$ cat src/rtl/serial_adder_ctrl_if.sv
// Handshake and data bundle for the bit-serial add/subtract sequencer.
// The requester drives the operation. The sequencer returns status and the result.
interface serial_adder_ctrl_if #(
  parameter int WIDTH = 8
);
  logic             start;
  logic             sub;
  logic [WIDTH-1:0] a;
  logic [WIDTH-1:0] b;
  logic             ready;
  logic             busy;
  logic             done;
  logic [WIDTH-1:0] sum;
  logic             cout;
  logic             overflow;

  modport master (
    output start, sub, a, b,
    input  ready, busy, done, sum, cout, overflow
  );

  modport slave (
    input  start, sub, a, b,
    output ready, busy, done, sum, cout, overflow
  );
endinterface

$ cat src/rtl/serial_adder_ctrl.sv
// Bit-serial add/subtract sequencer. One FullAdder cell is reused for WIDTH
// cycles, LSB first. Subtraction is done as a + ~b + 1: the inverted B is
// loaded and the carry is seeded with 1.

// The existing one-bit full adder cell.
module FullAdder (
  input  logic a,
  input  logic b,
  input  logic cin,
  output logic cout,
  output logic sum
);
  assign sum  = a ^ b ^ cin;
  assign cout = (a & b) | (cin & (a ^ b));
endmodule

module serial_adder_ctrl #(
  parameter int WIDTH = 8
) (
  input  logic                 clk,
  input  logic                 rst_n,
  serial_adder_ctrl_if.slave   bus
);

  localparam int              CW       = (WIDTH > 1) ? $clog2(WIDTH) : 1;
  localparam logic [CW-1:0]   LAST_BIT = CW'(WIDTH - 1);

  typedef enum logic [1:0] {
    S_IDLE = 2'd0,
    S_RUN  = 2'd1,
    S_DONE = 2'd2
  } state_t;

  state_t           r_state;
  state_t           w_next;

  logic [WIDTH-1:0] r_sa;
  logic [WIDTH-1:0] r_sb;
  logic [WIDTH-1:0] r_sr;
  logic             r_c;
  logic [CW-1:0]    r_cnt;
  logic             r_c_msb_in;
  logic [WIDTH-1:0] r_sum;
  logic             r_cout;
  logic             r_overflow;

  logic             w_fa_sum;
  logic             w_fa_cout;
  logic             w_last;
  logic             w_c_msb;
  logic [WIDTH-1:0] w_sr_next;

  FullAdder u_fa (
    .a    (r_sa[0]),
    .b    (r_sb[0]),
    .cin  (r_c),
    .cout (w_fa_cout),
    .sum  (w_fa_sum)
  );

  assign w_last    = (r_cnt == LAST_BIT);
  assign w_sr_next = {w_fa_sum, r_sr[WIDTH-1:1]};
  // On the last bit the carry flop still holds the carry into the MSB.
  assign w_c_msb   = w_last ? r_c : r_c_msb_in;

  assign bus.sum      = r_sum;
  assign bus.cout     = r_cout;
  assign bus.overflow = r_overflow;

  // Next-state logic and status outputs, which are decoded only from the state.
  always_comb begin
    // NOTE: every output gets a default first. No path can then leave one unassigned and infer a latch.
    w_next    = r_state;
    bus.ready = 1'b0;
    bus.busy  = 1'b0;
    bus.done  = 1'b0;
    case (r_state)
      S_IDLE: begin
        bus.ready = 1'b1;
        if (bus.start) w_next = S_RUN;
      end
      S_RUN: begin
        bus.busy = 1'b1;
        if (w_last) w_next = S_DONE;
      end
      S_DONE: begin
        bus.done = 1'b1;
        w_next   = S_IDLE;
      end
      default: w_next = S_IDLE;
    endcase
  end

  // State register.
  always_ff @(posedge clk or negedge rst_n) begin
    // NOTE: sequential state uses non-blocking assignments only. All flops then update together at the edge.
    if (!rst_n) r_state <= S_IDLE;
    else        r_state <= w_next;
  end

  // Datapath: load the operands on accept, then shift one bit per cycle in RUN.
  always_ff @(posedge clk or negedge rst_n) begin
    // NOTE: the datapath flops are reset as well, so an aborted operation leaves the result at 0.
    if (!rst_n) begin
      r_sa       <= '0;
      r_sb       <= '0;
      r_sr       <= '0;
      r_c        <= 1'b0;
      r_cnt      <= '0;
      r_c_msb_in <= 1'b0;
      r_sum      <= '0;
      r_cout     <= 1'b0;
      r_overflow <= 1'b0;
    end else begin
      case (r_state)
        S_IDLE: begin
          if (bus.start) begin
            r_sa  <= bus.a;
            r_sb  <= bus.sub ? ~bus.b : bus.b;
            r_c   <= bus.sub;
            r_cnt <= '0;
          end
        end
        S_RUN: begin
          r_sa  <= r_sa >> 1;
          r_sb  <= r_sb >> 1;
          r_sr  <= w_sr_next;
          r_c   <= w_fa_cout;
          r_cnt <= r_cnt + CW'(1);
          if (w_last) begin
            r_c_msb_in <= r_c;
            r_sum      <= w_sr_next;
            r_cout     <= w_fa_cout;
            r_overflow <= w_c_msb ^ w_fa_cout;
          end
        end
        default: ;
      endcase
    end
  end

endmodule

$ cat src/flat_wrapper.sv
// flat-port wrapper written by rule: the top's interface ports become plain ports
module serial_adder_ctrl_flat 
#(
  parameter int WIDTH = 8
)
  (clk, rst_n, bus_start, bus_sub, bus_a, bus_b, bus_ready, bus_busy, bus_done, bus_sum, bus_cout, bus_overflow);
  serial_adder_ctrl_if #(.WIDTH(WIDTH)) bus_i ();
  input  logic clk;
  input  logic rst_n;
  input wire logic [$bits(bus_i.start)-1:0] bus_start;
  input wire logic [$bits(bus_i.sub)-1:0] bus_sub;
  input wire logic [$bits(bus_i.a)-1:0] bus_a;
  input wire logic [$bits(bus_i.b)-1:0] bus_b;
  output wire logic [$bits(bus_i.ready)-1:0] bus_ready;
  output wire logic [$bits(bus_i.busy)-1:0] bus_busy;
  output wire logic [$bits(bus_i.done)-1:0] bus_done;
  output wire logic [$bits(bus_i.sum)-1:0] bus_sum;
  output wire logic [$bits(bus_i.cout)-1:0] bus_cout;
  output wire logic [$bits(bus_i.overflow)-1:0] bus_overflow;
  assign bus_i.start = bus_start;
  assign bus_i.sub = bus_sub;
  assign bus_i.a = bus_a;
  assign bus_i.b = bus_b;
  assign bus_ready = bus_i.ready;
  assign bus_busy = bus_i.busy;
  assign bus_done = bus_i.done;
  assign bus_sum = bus_i.sum;
  assign bus_cout = bus_i.cout;
  assign bus_overflow = bus_i.overflow;
  serial_adder_ctrl #(.WIDTH(WIDTH)) u_core (.clk(clk), .rst_n(rst_n), .bus(bus_i));
endmodule
$ cat config.mk
export PLATFORM = asap7
export DESIGN_NAME = serial_adder_ctrl_flat
export DESIGN_NICKNAME = d
export VERILOG_FILES = /design/src/rtl/serial_adder_ctrl_if.sv /design/src/rtl/serial_adder_ctrl.sv /design/src/flat_wrapper.sv
export SDC_FILE = /design/constraint.sdc
export NUM_CORES = 1
export LEC_CHECK = 0
export BUFFER_PORTS_ARGS = -buffer_cell BUFx4_ASAP7_75t_R
export CAP_MARGIN = 20
export CORE_UTILIZATION = 40
export CORNER = BC
export DETAILED_ROUTE_END_ITERATION = 6
export MAX_ROUTING_LAYER = M5
export SLEW_MARGIN = 20
export SYNTH_ARGS = -nofsm -noshare
export SYNTH_HDL_FRONTEND = slang
export SYNTH_SLANG_ARGS = --single-unit
$ cat constraint.sdc
# times in ps, capacitances in fF
create_clock -name clk -period 340 [get_ports clk]
set_input_delay 34 -clock clk [delete_from_list [all_inputs] [get_ports clk]]
set_output_delay 34 -clock clk [all_outputs]
set_load 1 [all_outputs]
; ---- Yosys cells after proc, flatten, opt, wreduce, memory -nomap -nowiden
; Cells that the tools add are included.
[word_totals]
register_bits = 41
latch_bits = 0
ramBits = 0
rom_bits = 0
inputBits = 20
output_inout_bits = 13
word_cells = 44
memories = 0
[classes]
add_sub_neg = 1
multipliers = 0
div_mod_pow = 0
n_lt_le_gt_ge = 0
eq_ne = 5
shifts = 0
mux = 16
bitwise = 7
n_reduce_logical = 5
[ops]
columns = op, n
row1 = 8-bit one-hot mux with 2 select lines, 2
row2 = 8-bit 2-to-1 mux, 3
row3 = 8-bit inverter, 1
row4 = 3-bit one-hot mux with 2 select lines, 1
row5 = 2-bit AND reduction, 3
row6 = 1-bit 2-to-1 mux, 5
row7 = 2-bit 2-to-1 mux, 2
row8 = 2-bit one-hot mux with 2 select lines, 1
row9 = 3-bit by 1-bit adder with 3-bit output (second input constant), 1
row10 = 3-bit == test (second input constant), 1
row11 = 3-bit 2-to-1 mux, 1
row12 = 1-bit bitwise XOR, 3
row13 = 1-bit AND, 2
row14 = 2-bit by 1-bit == test with 1-bit output (second input constant), 1
row15 = 2-bit == test (second input constant), 1
row16 = 2-bit zero test, 1
row17 = 2-bit by 1-bit != test with 1-bit output (second input constant), 1
row18 = 2-bit != test (second input constant), 1
row19 = 1-bit one-hot mux with 2 select lines, 1
row20 = 2-bit nonzero test, 1
row21 = 1-bit OR, 1

; ---- Depth between registers and ports, before layout
; Gate-level depths: netlist of the first run.
[logic_depth]
depth_word = 4
depth_mapped = 6
mapped_depth_nobuf = 5

; ---- Modules after synthesis
; From an unflattened synthesis of the first run, not the netlist that was laid out.
[unflattened]
cells_unflattened = 187
hier_area_um2 = 28.941
[by_module_without_submodules]
columns = mod, n_inst, cells_each, area_per_inst_um2, seq_area_each_um2
row1 = serial_adder_ctrl, 1, 184, 28.591, 14.784
row2 = FullAdder, 1, 3, 0.350, 0.000

; ---- Worst setup path after synthesis of the first run
; No wires, ideal clock.
[synth_path]
kind = flip-flop to flip-flop
start = register u_core.r_state[1]
end = register u_core.r_sa[0]
setup_time_ps = 15.2
t_arrival_ps = 144.4
t_required_ps = 324.8
slack_ps = 180.4
stages_incl_launch_ff = 6
n_path_buf = 1
period_less_slack_ps = 159.6
cell_sequence = DFFASRHQNx1 > INVx2 > BUFx2 > OR3x1 > OA211x2 > AOI21x1
[synth_between]
elab_chain_cells = 3
word_cells_on_any_way = 6
classes_between = eq/ne: 2 / mux: 1 / reduce/logical: 3
[synth_rtl]
columns = element, line
row1 = start: declaration, serial_adder_ctrl.sv:34  ; state_t r_state;
row2 = start signal: assignment, serial_adder_ctrl.sv:98  ; else r_state <= w_next;
row3 = 2-bit by 1-bit == test with 1-bit output / 2-bit zero test (equally long branches), serial_adder_ctrl.sv:115  ; case (r_state)
row4 = 2-bit nonzero test (no source line) / 2-bit != test (equally long branches), n/a
row5 = 2-bit AND reduction (no source line), n/a
row6 = end signal: assignment, serial_adder_ctrl.sv:118  ; r_sa <= bus.a;
row7 = end signal: assignment, serial_adder_ctrl.sv:125  ; r_sa <= r_sa >> 1;
row8 = end: declaration, serial_adder_ctrl.sv:37  ; logic [WIDTH-1:0] r_sa;
; Parallel ways exist; a longest one is shown, timed or not.
; A chain may end at the register's enable or synchronous reset.

; ---- Worst setup path after layout of the first run
[layout_path]
start = register u_core.r_state[0]
end = output bus_busy
[layout_between]
elab_chain_cells = 2
[layout_rtl]
columns = element, line
row1 = 2-bit by 1-bit == test with 1-bit output, serial_adder_ctrl.sv:77  ; case (r_state)
row2 = 1-bit 2-to-1 mux, serial_adder_ctrl.sv:77
row3 = end: declaration, flat_wrapper.sv:15  ; output wire logic [$bits(bus_i.busy)-1:0] bus_busy;
; Every way passes these cells.

==> metrics.md, run 1 <==
| Metric | Value |
|---|---|
| Floorplan row count | 31 |
| Port bufs | 32 |
| Total wire length | 454 um |
| Clock Latency Late Sink | 40 ps |
| Main area contributors after synthesis | DFFASRHQNx1 51%, AOI21x1 9.3%, INVx1 5.0% |
| Period utilization | 0.7845 |
| Max clock buf depth | 2 |
| Synth warn | 1 |
| CTS clk-pin slew, worst paths | 28 ps |
| Worst Path Max Fanout | 17 |
| Post-layout util | 0.5021 |
| Power density over the cells | 25750 mW/mm^2 |
| Chip width | 10.47 um |
| WL/cell | 1.441 um |
| CP required | 306 ps |
| Core Footprint | 70.51 sq um |
| Crit. End Element | output port |
| Clock root buffer | BUFx2 |
| Async set or reset register ratio after synthesis | 1.000 |
| Hold_ws | 1.818 ps |
| Grt M3 use | 0.1044 |
| TNS Setup | 0 ps |
| First-pass GRT wire length | between 700 and 800 um |
| Cell taking the most area after synthesis | DFFASRHQNx1 |
| Crit path DAT | between 200 and 250 ps |
| Die height | 10.47 um |
| Total vias in the final route | between 1500 and 2000 |
| Htree depth | 2 |
| Post-CTS Setup Inserts | 0 |
| DRT Pass-1 Iters | 3 |
| Post-synthesis cell type count | 27 |
| Hpwl dp | 325.6 um |
| Post-cts sizing count | 0 |
| Leakage power | 0.01656 uW |
| Commonest cells after routing, fill and taps aside | 39 x DFFASRHQNx1, 39 x TIEHIx1, 33 x INVx1 |
| TritonCTS buffer count | 5 |
| Vias in the first global route | 1744 |
| Minimum clock period | around 270 ps |
| Register bit total from synthesis | 39 |
| Area Overhead vs Synth | 23.31% |
| FILL cells | 390 |
| Share of cells above drive strength 1 | 0.3360 |
| I/O Pins | 33 |
| N_diodes | 0 |
| Grt M2 use | 0.1332 |
| Top FF cell, synth | DFFASRHQNx1 |
| Fmax achieved | 3749 MHz |
| Max Cap Violations | 0 |
| Clock sink total | 39 |
| Final nets | 273 |
| Hold Vio Cnt, Final | 0 |
| Post-synthesis sequential area ratio | 0.5150 |
| Peak supply drop | roughly 4.2 mV |
| Slew Limit Fails | 0 |
| Initial Util | 0.4072 |
| Gr ovfl total | 0 |
| Worst hold path class | primary input to asynchronous set/reset pin |
| FF-to-FF Start | u_core.r_state[0] |
| Largest net degree at the start of global routing | 40 |
| Drt drc | 0 |
| Outcome | finished, final reports clean |
| CTS tree | done |
| Post-synthesis area per instance | 0.1560 sq um |
| Vias per cell | 5.787 |
| Total track usage | 0.07186 |
| Clock skew | 4.267 ps |
| Die Area | 109.6 sq um |
| Endpoints failing setup | 0 |
| Mapped Area | 28.71 sq um |
| Post-Synthesis Cells | 184 |
| R2R Setup Slk | 120 ps |
| Relative slew slack | 0.6803 |
| RSZ-0062 raised after global routing | false |
| Grt M4 use | 0.01763 |
| Worst setup SP type | register |
| Critical path type | register to output port |
| FF-to-FF path depth | 5 |
| Initial DRC Count | 24 |
| Total power | 911.5 uW |
| Post-synth top area share | 0.5150 |
| Tightest Pin Transition | 102.3 ps |
| GR peak layer | M2 |
| Post-route ant nets | 0 |
| RePlAce Congestion | 0.5619 |
| Worst r2r dst | u_core.r_sa[6] |
| Hold_buf cts | 0 |
-- where the power goes --
group	internal (uW)	total, uW	leakage (uW)	switching (uW)
registers	285	363	0.00452	78.0
clock network	54.6	113	0.000647	58.2
logic	239	436	0.0114	196
-- cells by family (layout without fill, tap and decap cells) --
kind of cell,count (synthesis),count (layout),synth area share
xor gates and xnor gates,9,9,0.05028
adders and majority gates,1,1,0.007110
and+or+nand+nor,35,35,0.1097
AOI/OAI and AO/OA,53,53,0.2255
buffers and inverters,46,77,0.09091
other,1,39,0.001524
DFF,39,39,0.5150
-- metal layers --
metal,part of all wire,routed length [um]
M2,0.43,197
M3,0.47,214
M4,0.064,29
M5,0.026,12
M6,0,0
M7,0,0
-- worst max-delay path by stage --
| stage | startpoint | endpoint | slack (ps) | cells after the start |
|---|---|---|---|---|
| after floorplan | u_core.r_state[1] | u_core.r_sa[0] | 180 | 5 |
| after global placement | u_core.r_state[0] | bus_busy | 121 | 4 |
| after detailed placement | u_core.r_state[0] | bus_busy | 119 | 4 |
| after CTS | u_core.r_state[0] | bus_busy | 72 | 4 |
| after global routing | u_core.r_state[0] | bus_busy | 61 | 4 |
| final | u_core.r_state[0] | bus_busy | 73 | 4 |
-- through the flow --
step | cell area [sq um] | setup slack, ps | std cells
6_report | 35.40 | 73.27 | 315
5_1_grt | 35.40 | 61.07 | 315
4_1_cts | 35.40 | 72.15 | 315
3_5_place_dp | 34.55 | 118.5 | 307
3_3_place_gp | 34.55 | 120.6 | 307
2_1_floorplan | 30.37 | 180.4 | 222
-- flip-flops by register name, indices dropped and copies added, names as in the netlist --
name / count
u_core.bus.overflow: 1
u_core.r_sr: 7
u_core.r_state: 2
u_core.r_cnt: 3
u_core.bus.sum: 8
u_core.r_c: 1
u_core.r_sb: 8
u_core.r_sa: 8
u_core.bus.cout: 1
-- critical path, cell delays in order, from the launching register on --
cell and delay (ps):
DFFASRHQNx1 87, INVx5 19, NAND2x2 36, INVx2 23
BUFx4 26
-- layout make-up --
| cell class | count | area, sq um | area share |
|---|---|---|---|
| Clock inverter | 1 | 0.07290 | 0.002059 |
| Tie cell | 39 | 1.706 | 0.04819 |
| Clock buffer | 7 | 0.7727 | 0.02183 |
| Inverter | 37 | 1.720 | 0.04860 |
| Timing Repair Buffer | 32 | 3.266 | 0.09226 |
| Tap cell | 62 | 1.808 | 0.05107 |
| Sequential cell | 39 | 14.78 | 0.4176 |
| Multi-Input combinational cell | 98 | 11.27 | 0.3184 |
-- synth_stat cells, types with 2 or more instances --
master,number
DFFASRHQNx1,39
XNOR2x2,7
NAND2x1,2
INVx2,3
XOR2x2,2
BUFx6f,3
OA21x2,3
OR3x1,8
AND2x2,12
OA222x2,7
INVx1,33
BUFx2,5
AND3x1,9
OA211x2,7
AO21x1,6
AOI21x1,23
AO22x1,5
No activity file was read; power rests on OpenSTA's default activity.
==> run 2: changes to the inputs <==
==> constraint.sdc (replaced) <==
# times in ps, capacitances in fF
create_clock -name clk -period 240 [get_ports clk]
set_input_delay 24 -clock clk [delete_from_list [all_inputs] [get_ports clk]]
set_output_delay 24 -clock clk [all_outputs]
set_load 1 [all_outputs]
==> metrics.md, run 2 (synthesized netlist as in run 1, its figures left out) <==
| Metric | Value |
|---|---|
| Minimum clock period | about 220 ps |
| Slew Limit Fails | 0 (unchanged) |
| Sw frac | 0.3640 (-0.0009249) |
| M3 WL | 221 um (+3.3%) |
| Reg power frac | 0.386 (-0.012) |
| M4 wire length | 39 um (+34%) |
| Critical path cell sequence | NAND2x2 > INVx2 > BUFx4 |
| Die height | 10.47 um (unchanged) |
| CP max stage delay | 65 ps (-22 ps) |
| Outcome | finished, final reports clean |
| Vias in the first global route | 1744 (unchanged) |
| Final instance area | 35.58 sq um (+0.49%) |
| N_diodes | 0 (unchanged) |
| Total vias in the final route | 1845 (+1.2%) |
| Vias per cell | 5.820 (+0.57%) |
| DP Area | 34.73 sq um (+0.51%) |
| RSZ-0062 raised after global routing | false |
| Share of cells above drive strength 1 | 0.3412 (+0.005208) |
| Crit. End Element | output port |
| Chip width | 10.47 um (unchanged) |
| Commonest cells after routing, fill and taps aside | 39 x DFFASRHQNx1, 39 x TIEHIx1, 33 x INVx1 |
| Leakage power | 0.01678 uW (+1.3%) |
| DRT Pass-1 Iters | 3 (unchanged) |
| Htree depth | 2 (unchanged) |
| Crit path from | u_core.r_state[1] |
| WL/cell | 1.492 um (+3.5%) |
| Final nets | 276 (+1.1%) |
| Initial DRC Count | 14 (-42%) |
| First-pass GRT wire length | 795 um (+0.63%) |
| Clock sink total | 39 (unchanged) |
| Total track usage | 0.07238 (+0.0005140) |
| FF-to-FF Start | u_core.r_state[1] |
| Clk pwr share | 0.119 (-0.005) |
| Tightest Pin Transition | 73.60 ps (-28.71 ps) |
| Endpoints failing setup | 0 (unchanged) |
| Drt drc | 0 (unchanged) |
| Post-cts sizing count | 0 (unchanged) |
| Switching Power | 469.8 uW (+41%) |
| Die Area | 109.6 sq um (unchanged) |
| Period utilization | 0.9169 |
| Peak supply drop | 6.190 mV (+46%) |
| Total wire length | 473 um (+4.2%) |
| Initial Util | 0.4072 (unchanged) |
| Largest net degree at the start of global routing | 40 (unchanged) |
| Fmax achieved | 4544 MHz |
| Pint | 820.8 uW (+42%) |
| Hold Vio Cnt, Final | 0 (unchanged) |
| Gr ovfl total | 0 (unchanged) |
| Power density over the cells | 36280 mW/mm^2 (+41%) |
| Port bufs | 32 (unchanged) |
| I/O Pins | 33 (unchanged) |
| Core Footprint | 70.51 sq um (unchanged) |
| Area Overhead vs Synth | 23.92% |
| Max clock buf depth | 2 (unchanged) |
| Critical path type | register to output port |
| TritonCTS buffer count | 5 (unchanged) |
| Hpwl dp | 336.9 um (+3.5%) |
| Crit path DAT | 196 ps (-37 ps) |
| Max Cap Violations | 0 (unchanged) |
| Worst setup SP type | register |
| RePlAce Congestion | 0.5302 (-5.6%) |
| Clock root buffer | BUFx2 |
| Logic gate share of total power | 0.495 (+0.017) |
| Worst Path Max Fanout | 16 (-1) |
| Post-route ant nets | 0 (unchanged) |
| TNS Setup | 0 ps (unchanged) |
| Floorplan row count | 31 (unchanged) |
| CTS clk-pin slew, worst paths | 26 ps (-2 ps) |
| Worst hold path class | primary input to asynchronous set/reset pin |
| FILL cells | 385 (-1.3%) |
| CP required | 216 ps (-90 ps) |
| Slowest stage cell, crit path | DFFASRHQNx1 |
| Clock Latency Late Sink | 38 ps (about the same) |
| Relative slew slack | 0.7700 (+0.08971) |
| Clock skew | 3.320 ps (-0.9472 ps) |
| CTS tree | done |
| DRT M2 WL | 202 um (+2.5%) |
==> run 2: changes by cell type in the layout (fill, tap and decap cells not counted), sizes merged <==
cell	delta
INV	-1
BUF	+3
==> run 2: final cells by class <==
type	instances	area (sq um)	area share
Inverter	37	1.720	0.04836
Sequential cell	39	14.78	0.4156
Multi-Input combinational cell	98	11.27	0.3168
Tap cell	62	1.808	0.05082
Tie cell	39	1.706	0.04795
Timing Repair Buffer	35	3.514	0.09877
Clock buffer	7	0.7727	0.02172
==> run 2: path summary, 6_finish.rpt <==
path	endpoint	slack, ps	cells after the start
max reg2reg	u_core.r_cnt[1]	51	4
min	u_core.r_sb[0]	6	2
min in group clk	u_core.r_sa[7]	15	3
max in group asynchronous	u_core.r_sa[2]	213	2
min reg2reg	u_core.r_sa[5]	40	1
max	bus_busy	20	3
==> run 2: repair_timing <==
action,in CTS,in global routing
setup buffers,0,0
endpoints found under the hold margin,34,0
hold buffers,1,0
==> run 2: stage by stage <==
stage                     cells  utilization  power, uW  hold WS [ps]  worst slack (ps)
final                       317       0.5045       1291         6.164             19.95
after global routing        317       0.5045       1340         4.807             9.809
after CTS                   317       0.5045       1301         5.508             19.02
after detailed placement    309       0.4926       1151         39.32             56.65
after global placement      309       0.4926       1147         38.96             59.11
after floorplan             222            -       1040         7.097             80.43
==> run 2: worst max-delay path: cells and delay by family (launching register included) <==
family,cells,cell delay (ps)
simple gates,1,42
flops,1,65
buf+inv,2,48
==> run 2: layer usage <==
layer / up-vias / part of all wire / track usage
M7: - / 0 / -
M6: 0 / 0 / -
M5: 0 / 0.021 / 0.01377
M4: 18 / 0.082 / 0.01984
M3: 85 / 0.47 / 0.1042
M2: 1031 / 0.43 / 0.1349
M1: 711 / - / -
==> run 2: power by group through the flow <==
stage / clock network [uW] / logic [uW] / registers, uW
global placement: 0 / 640 / 507
CTS: 156 / 645 / 500
floorplan: 0 / 548 / 491
finish: 154 / 639 / 498
detailed placement: 0 / 643 / 508
global route: 162 / 672 / 507
==> run 3: changes to the inputs <==
--- a/config.mk
+++ b/config.mk
@@ -14,4 +14,6 @@
 export SLEW_MARGIN = 20
 export SYNTH_ARGS = -nofsm -noshare
 export SYNTH_HDL_FRONTEND = slang
+export SYNTH_HIERARCHICAL = 1
+export SYNTH_MINIMUM_KEEP_SIZE = 0
 export SYNTH_SLANG_ARGS = --single-unit
==> metrics.md, run 3 <==
| Metric | Value |
|---|---|
| Worst setup SP type | register |
| WL/cell | 1.475 um (-1.1%) |
| Slew Limit Fails | 0 (unchanged) |
| Share of cells above drive strength 1 | 0.3473 (+0.006152) |
| Total vias in the final route | 1869 (+1.3%) |
| Sw frac | 0.3552 (-0.008851) |
| Crit path DAT | 185 ps (-11 ps) |
| RSZ-0062 raised after global routing | false |
| Initial DRC Count | 62 (+48) |
| Vias per cell | 5.769 (-0.89%) |
| Peak supply drop | 5.899 mV (-4.7%) |
| Synth top cells by count | 39 x DFFASRHQNx1, 34 x INVx1, 18 x AOI21x1 |
| TritonCTS buffer count | 5 (unchanged) |
| Mapped Area | 28.94 sq um (+0.81%) |
| Leakage power | 0.01697 uW (+1.1%) |
| Fmax achieved | 4789 MHz (+5.4%) |
| Vias in the first global route | 1803 (+3.4%) |
| I/O Pins | 33 (unchanged) |
| Crit path from | u_core/r_state[0] |
| Post-CTS Setup Inserts | 0 (unchanged) |
| Post-synth top area share | 0.5108 (-0.004151) |
| Cell with the most instances after synthesis | DFFASRHQNx1 |
| Commonest cells after routing, fill and taps aside | 39 x DFFASRHQNx1, 39 x TIEHIx1, 34 x INVx1 |
| Total wire length | 478 um (+1.1%) |
| Top FF cell, synth | DFFASRHQNx1 |
| Tightest Pin Transition | 102.7 ps (+29.08 ps) |
| Failing checks | hold timing |
| Outcome | finished with violations |
| CP max stage delay | 66 ps (about the same) |
| RePlAce Congestion | 0.5539 (+4.5%) |
| N_diodes | 0 (unchanged) |
| Minimum clock period | 208.8 ps (-11.24 ps) |
| Clock Latency Late Sink | 39 ps (about the same) |
| Cell taking the most area after synthesis | DFFASRHQNx1 |
| Synth warn | 34 (+33) |
| Clock sink total | 39 (unchanged) |
| CP required | 216 ps (about the same) |
| First-pass GRT wire length | 810 um (+1.9%) |
| DRT Pass-1 Iters | 3 (unchanged) |
| FF-to-FF Start | u_core/r_state[0] |
| Async set or reset register ratio after synthesis | 1.000 (unchanged) |
| Drt drc | 0 (unchanged) |
| Period utilization | 0.8700 (-0.04685) |
| Post-synthesis cell type count | 30 (+11%) |
| Die height | 10.51 um (+0.33%) |
| Core Footprint | 70.96 sq um (+0.64%) |
| CTS tree | done |
| Max Cap Violations | 0 (unchanged) |
| Final instance area | 36.07 sq um (+1.4%) |
| Post-Synthesis Cells | 187 (+1.6%) |
| Worst hold path class | primary input to asynchronous set/reset pin |
| TNS Setup | 0 ps (unchanged) |
| Hold_ws | -1.669 ps (-7.833 ps) |
| CTS clk-pin slew, worst paths | 27 ps (about the same) |
| Clock root buffer | BUFx2 |
| DP Area | 35.15 sq um (+1.2%) |
| Final nets | 282 (+2.2%) |
| Worst r2r dst | u_core/r_cnt[1] |
| Die Area | 110.4 sq um (+0.67%) |
| Hpwl dp | 346.1 um (+2.7%) |
| Post-synthesis area per instance | 0.1548 sq um (-0.81%) |
| Critical path type | register to output port |
| Crit. End Element | output port |
| Max clock buf depth | 2 (unchanged) |
| Worst Path Max Fanout | 18 (+2) |
| Main area contributors after synthesis | DFFASRHQNx1 51%, AOI21x1 7.3%, INVx1 5.1% |
| Total track usage | 0.07435 (+0.001972) |
| Endpoints failing setup | 0 (unchanged) |
| Logic gate share of total power | 0.481 (-0.014) |
| Port bufs | 32 (unchanged) |
| Hold Vio Cnt, Final | 3 (+3) |
| Relative slew slack | 0.6791 (-0.09088) |
| Area Overhead vs Synth | 24.64% |
| Pint | 827.3 uW (+0.80%) |
| Clock skew | 4.199 ps (+0.8787 ps) |
| Floorplan row count | 31 (unchanged) |
| Chip width | 10.51 um (+0.33%) |
| Slowest stage cell, crit path | DFFASRHQNx1 |
| Reg power frac | 0.394 (+0.008) |
| Initial Util | 0.4078 (+0.0006900) |
| Htree depth | 2 (unchanged) |
| Power density over the cells | 35570 mW/mm^2 (-2.0%) |
| Clk pwr share | 0.125 (+0.006) |
| Largest net degree at the start of global routing | 40 (unchanged) |
| Critical path cell sequence | INVx8 > NAND2x2 > INVx6 > BUFx4 |
| Register bit total from synthesis | 39 (unchanged) |
| Switching Power | 455.7 uW (-3.0%) |
| R2R Setup Slk | 51 ps (about the same) |
| Gr ovfl total | 0 (unchanged) |
| Post-route ant nets | 0 (unchanged) |
| Post-synthesis sequential area ratio | 0.5108 (-0.004151) |
| FF-to-FF path depth | 5 (+1) |
==> run 3: final cells by class <==
cell class / instances / area (sq um)
tie: 39 / 1.706
fill: 401 / 34.89
tap: 62 / 1.808
sequential: 39 / 14.78
clock buffer: 7 / 0.7727
inverter: 39 / 1.954
clock inverter: 1 / 0.07290
multi-input combinational: 100 / 11.28
timing repair buffer: 37 / 3.689
==> run 3: how the worst max path moves through the flow <==
| stage | slack [ps] | cells past startpoint | to |
|---|---|---|---|
| final | 31 | 4 | bus_busy |
| after floorplan | 74 | 5 | u_core/r_sa[0] |
| after detailed placement | 55 | 5 | u_core/r_cnt[1] |
| after global routing | 22 | 4 | bus_busy |
| after global placement | 55 | 5 | u_core/r_cnt[1] |
| after CTS | 31 | 4 | bus_busy |
==> run 3: power groups by stage <==
| stage | logic [uW] | clock network (uW) | registers [uW] |
|---|---|---|---|
| detailed placement | 619 | 0 | 515 |
| floorplan | 523 | 0 | 499 |
| global placement | 618 | 0 | 514 |
| global route | 648 | 169 | 514 |
| CTS | 621 | 163 | 507 |
| finish | 617 | 161 | 506 |
==> run 3: critical path: cells and delay by family, from the launching register on <==
kind                   cells  cell delay (ps)
flip-flops                 1               66
AND/OR/NAND/NOR            1               25
buffers and inverters      3               51
==> run 3: cells by family (layout without fill, tap and decap cells) <==
group                      count (synthesis)  in the layout  share of synthesized area
other                                      1             39                   0.001511
xor gates and xnor gates                   9              9                    0.04987
and+or+nand+nor                           36             36                     0.1118
DFF                                       39             39                     0.5108
buffers and inverters                     47             84                    0.09773
adders and majority gates                  1              1                   0.007053
AOI/OAI and AO/OA                         54             54                     0.2212
==> run 3: through the flow <==
stage | instances | util | total power (uW) | hold slack (ps) | setup WS [ps]
detailed placement | 315 | 0.4954 | 1134 | 38.57 | 54.88
CTS | 324 | 0.5083 | 1290 | 4.371 | 30.68
global placement | 315 | 0.4954 | 1132 | 38.54 | 54.99
global route | 324 | 0.5083 | 1331 | 5.577 | 21.98
floorplan | 225 | - | 1022 | 7.097 | 74.10
finish | 324 | 0.5083 | 1283 | -1.669 | 31.20
==> run 3: timing repair <==
action / 4_1_cts / 5_1_grt
endpoints found under the hold margin: 39 / 0
gates resized for setup: 0 / 0
hold buffers: 1 / 0
endpoints found under the setup margin: 0 / 0
==> run 3: routing by layer <==
| metal | routed length, um | vias up | global-route usage |
|---|---|---|---|
| M5 | 14 | 0 | 0.01759 |
| M3 | 226 | 87 | 0.1104 |
| M6 | 0 | 0 | - |
| M4 | 35 | 17 | 0.02021 |
| M1 | - | 726 | - |
| M2 | 203 | 1039 | 0.1312 |
| M7 | 0 | - | - |
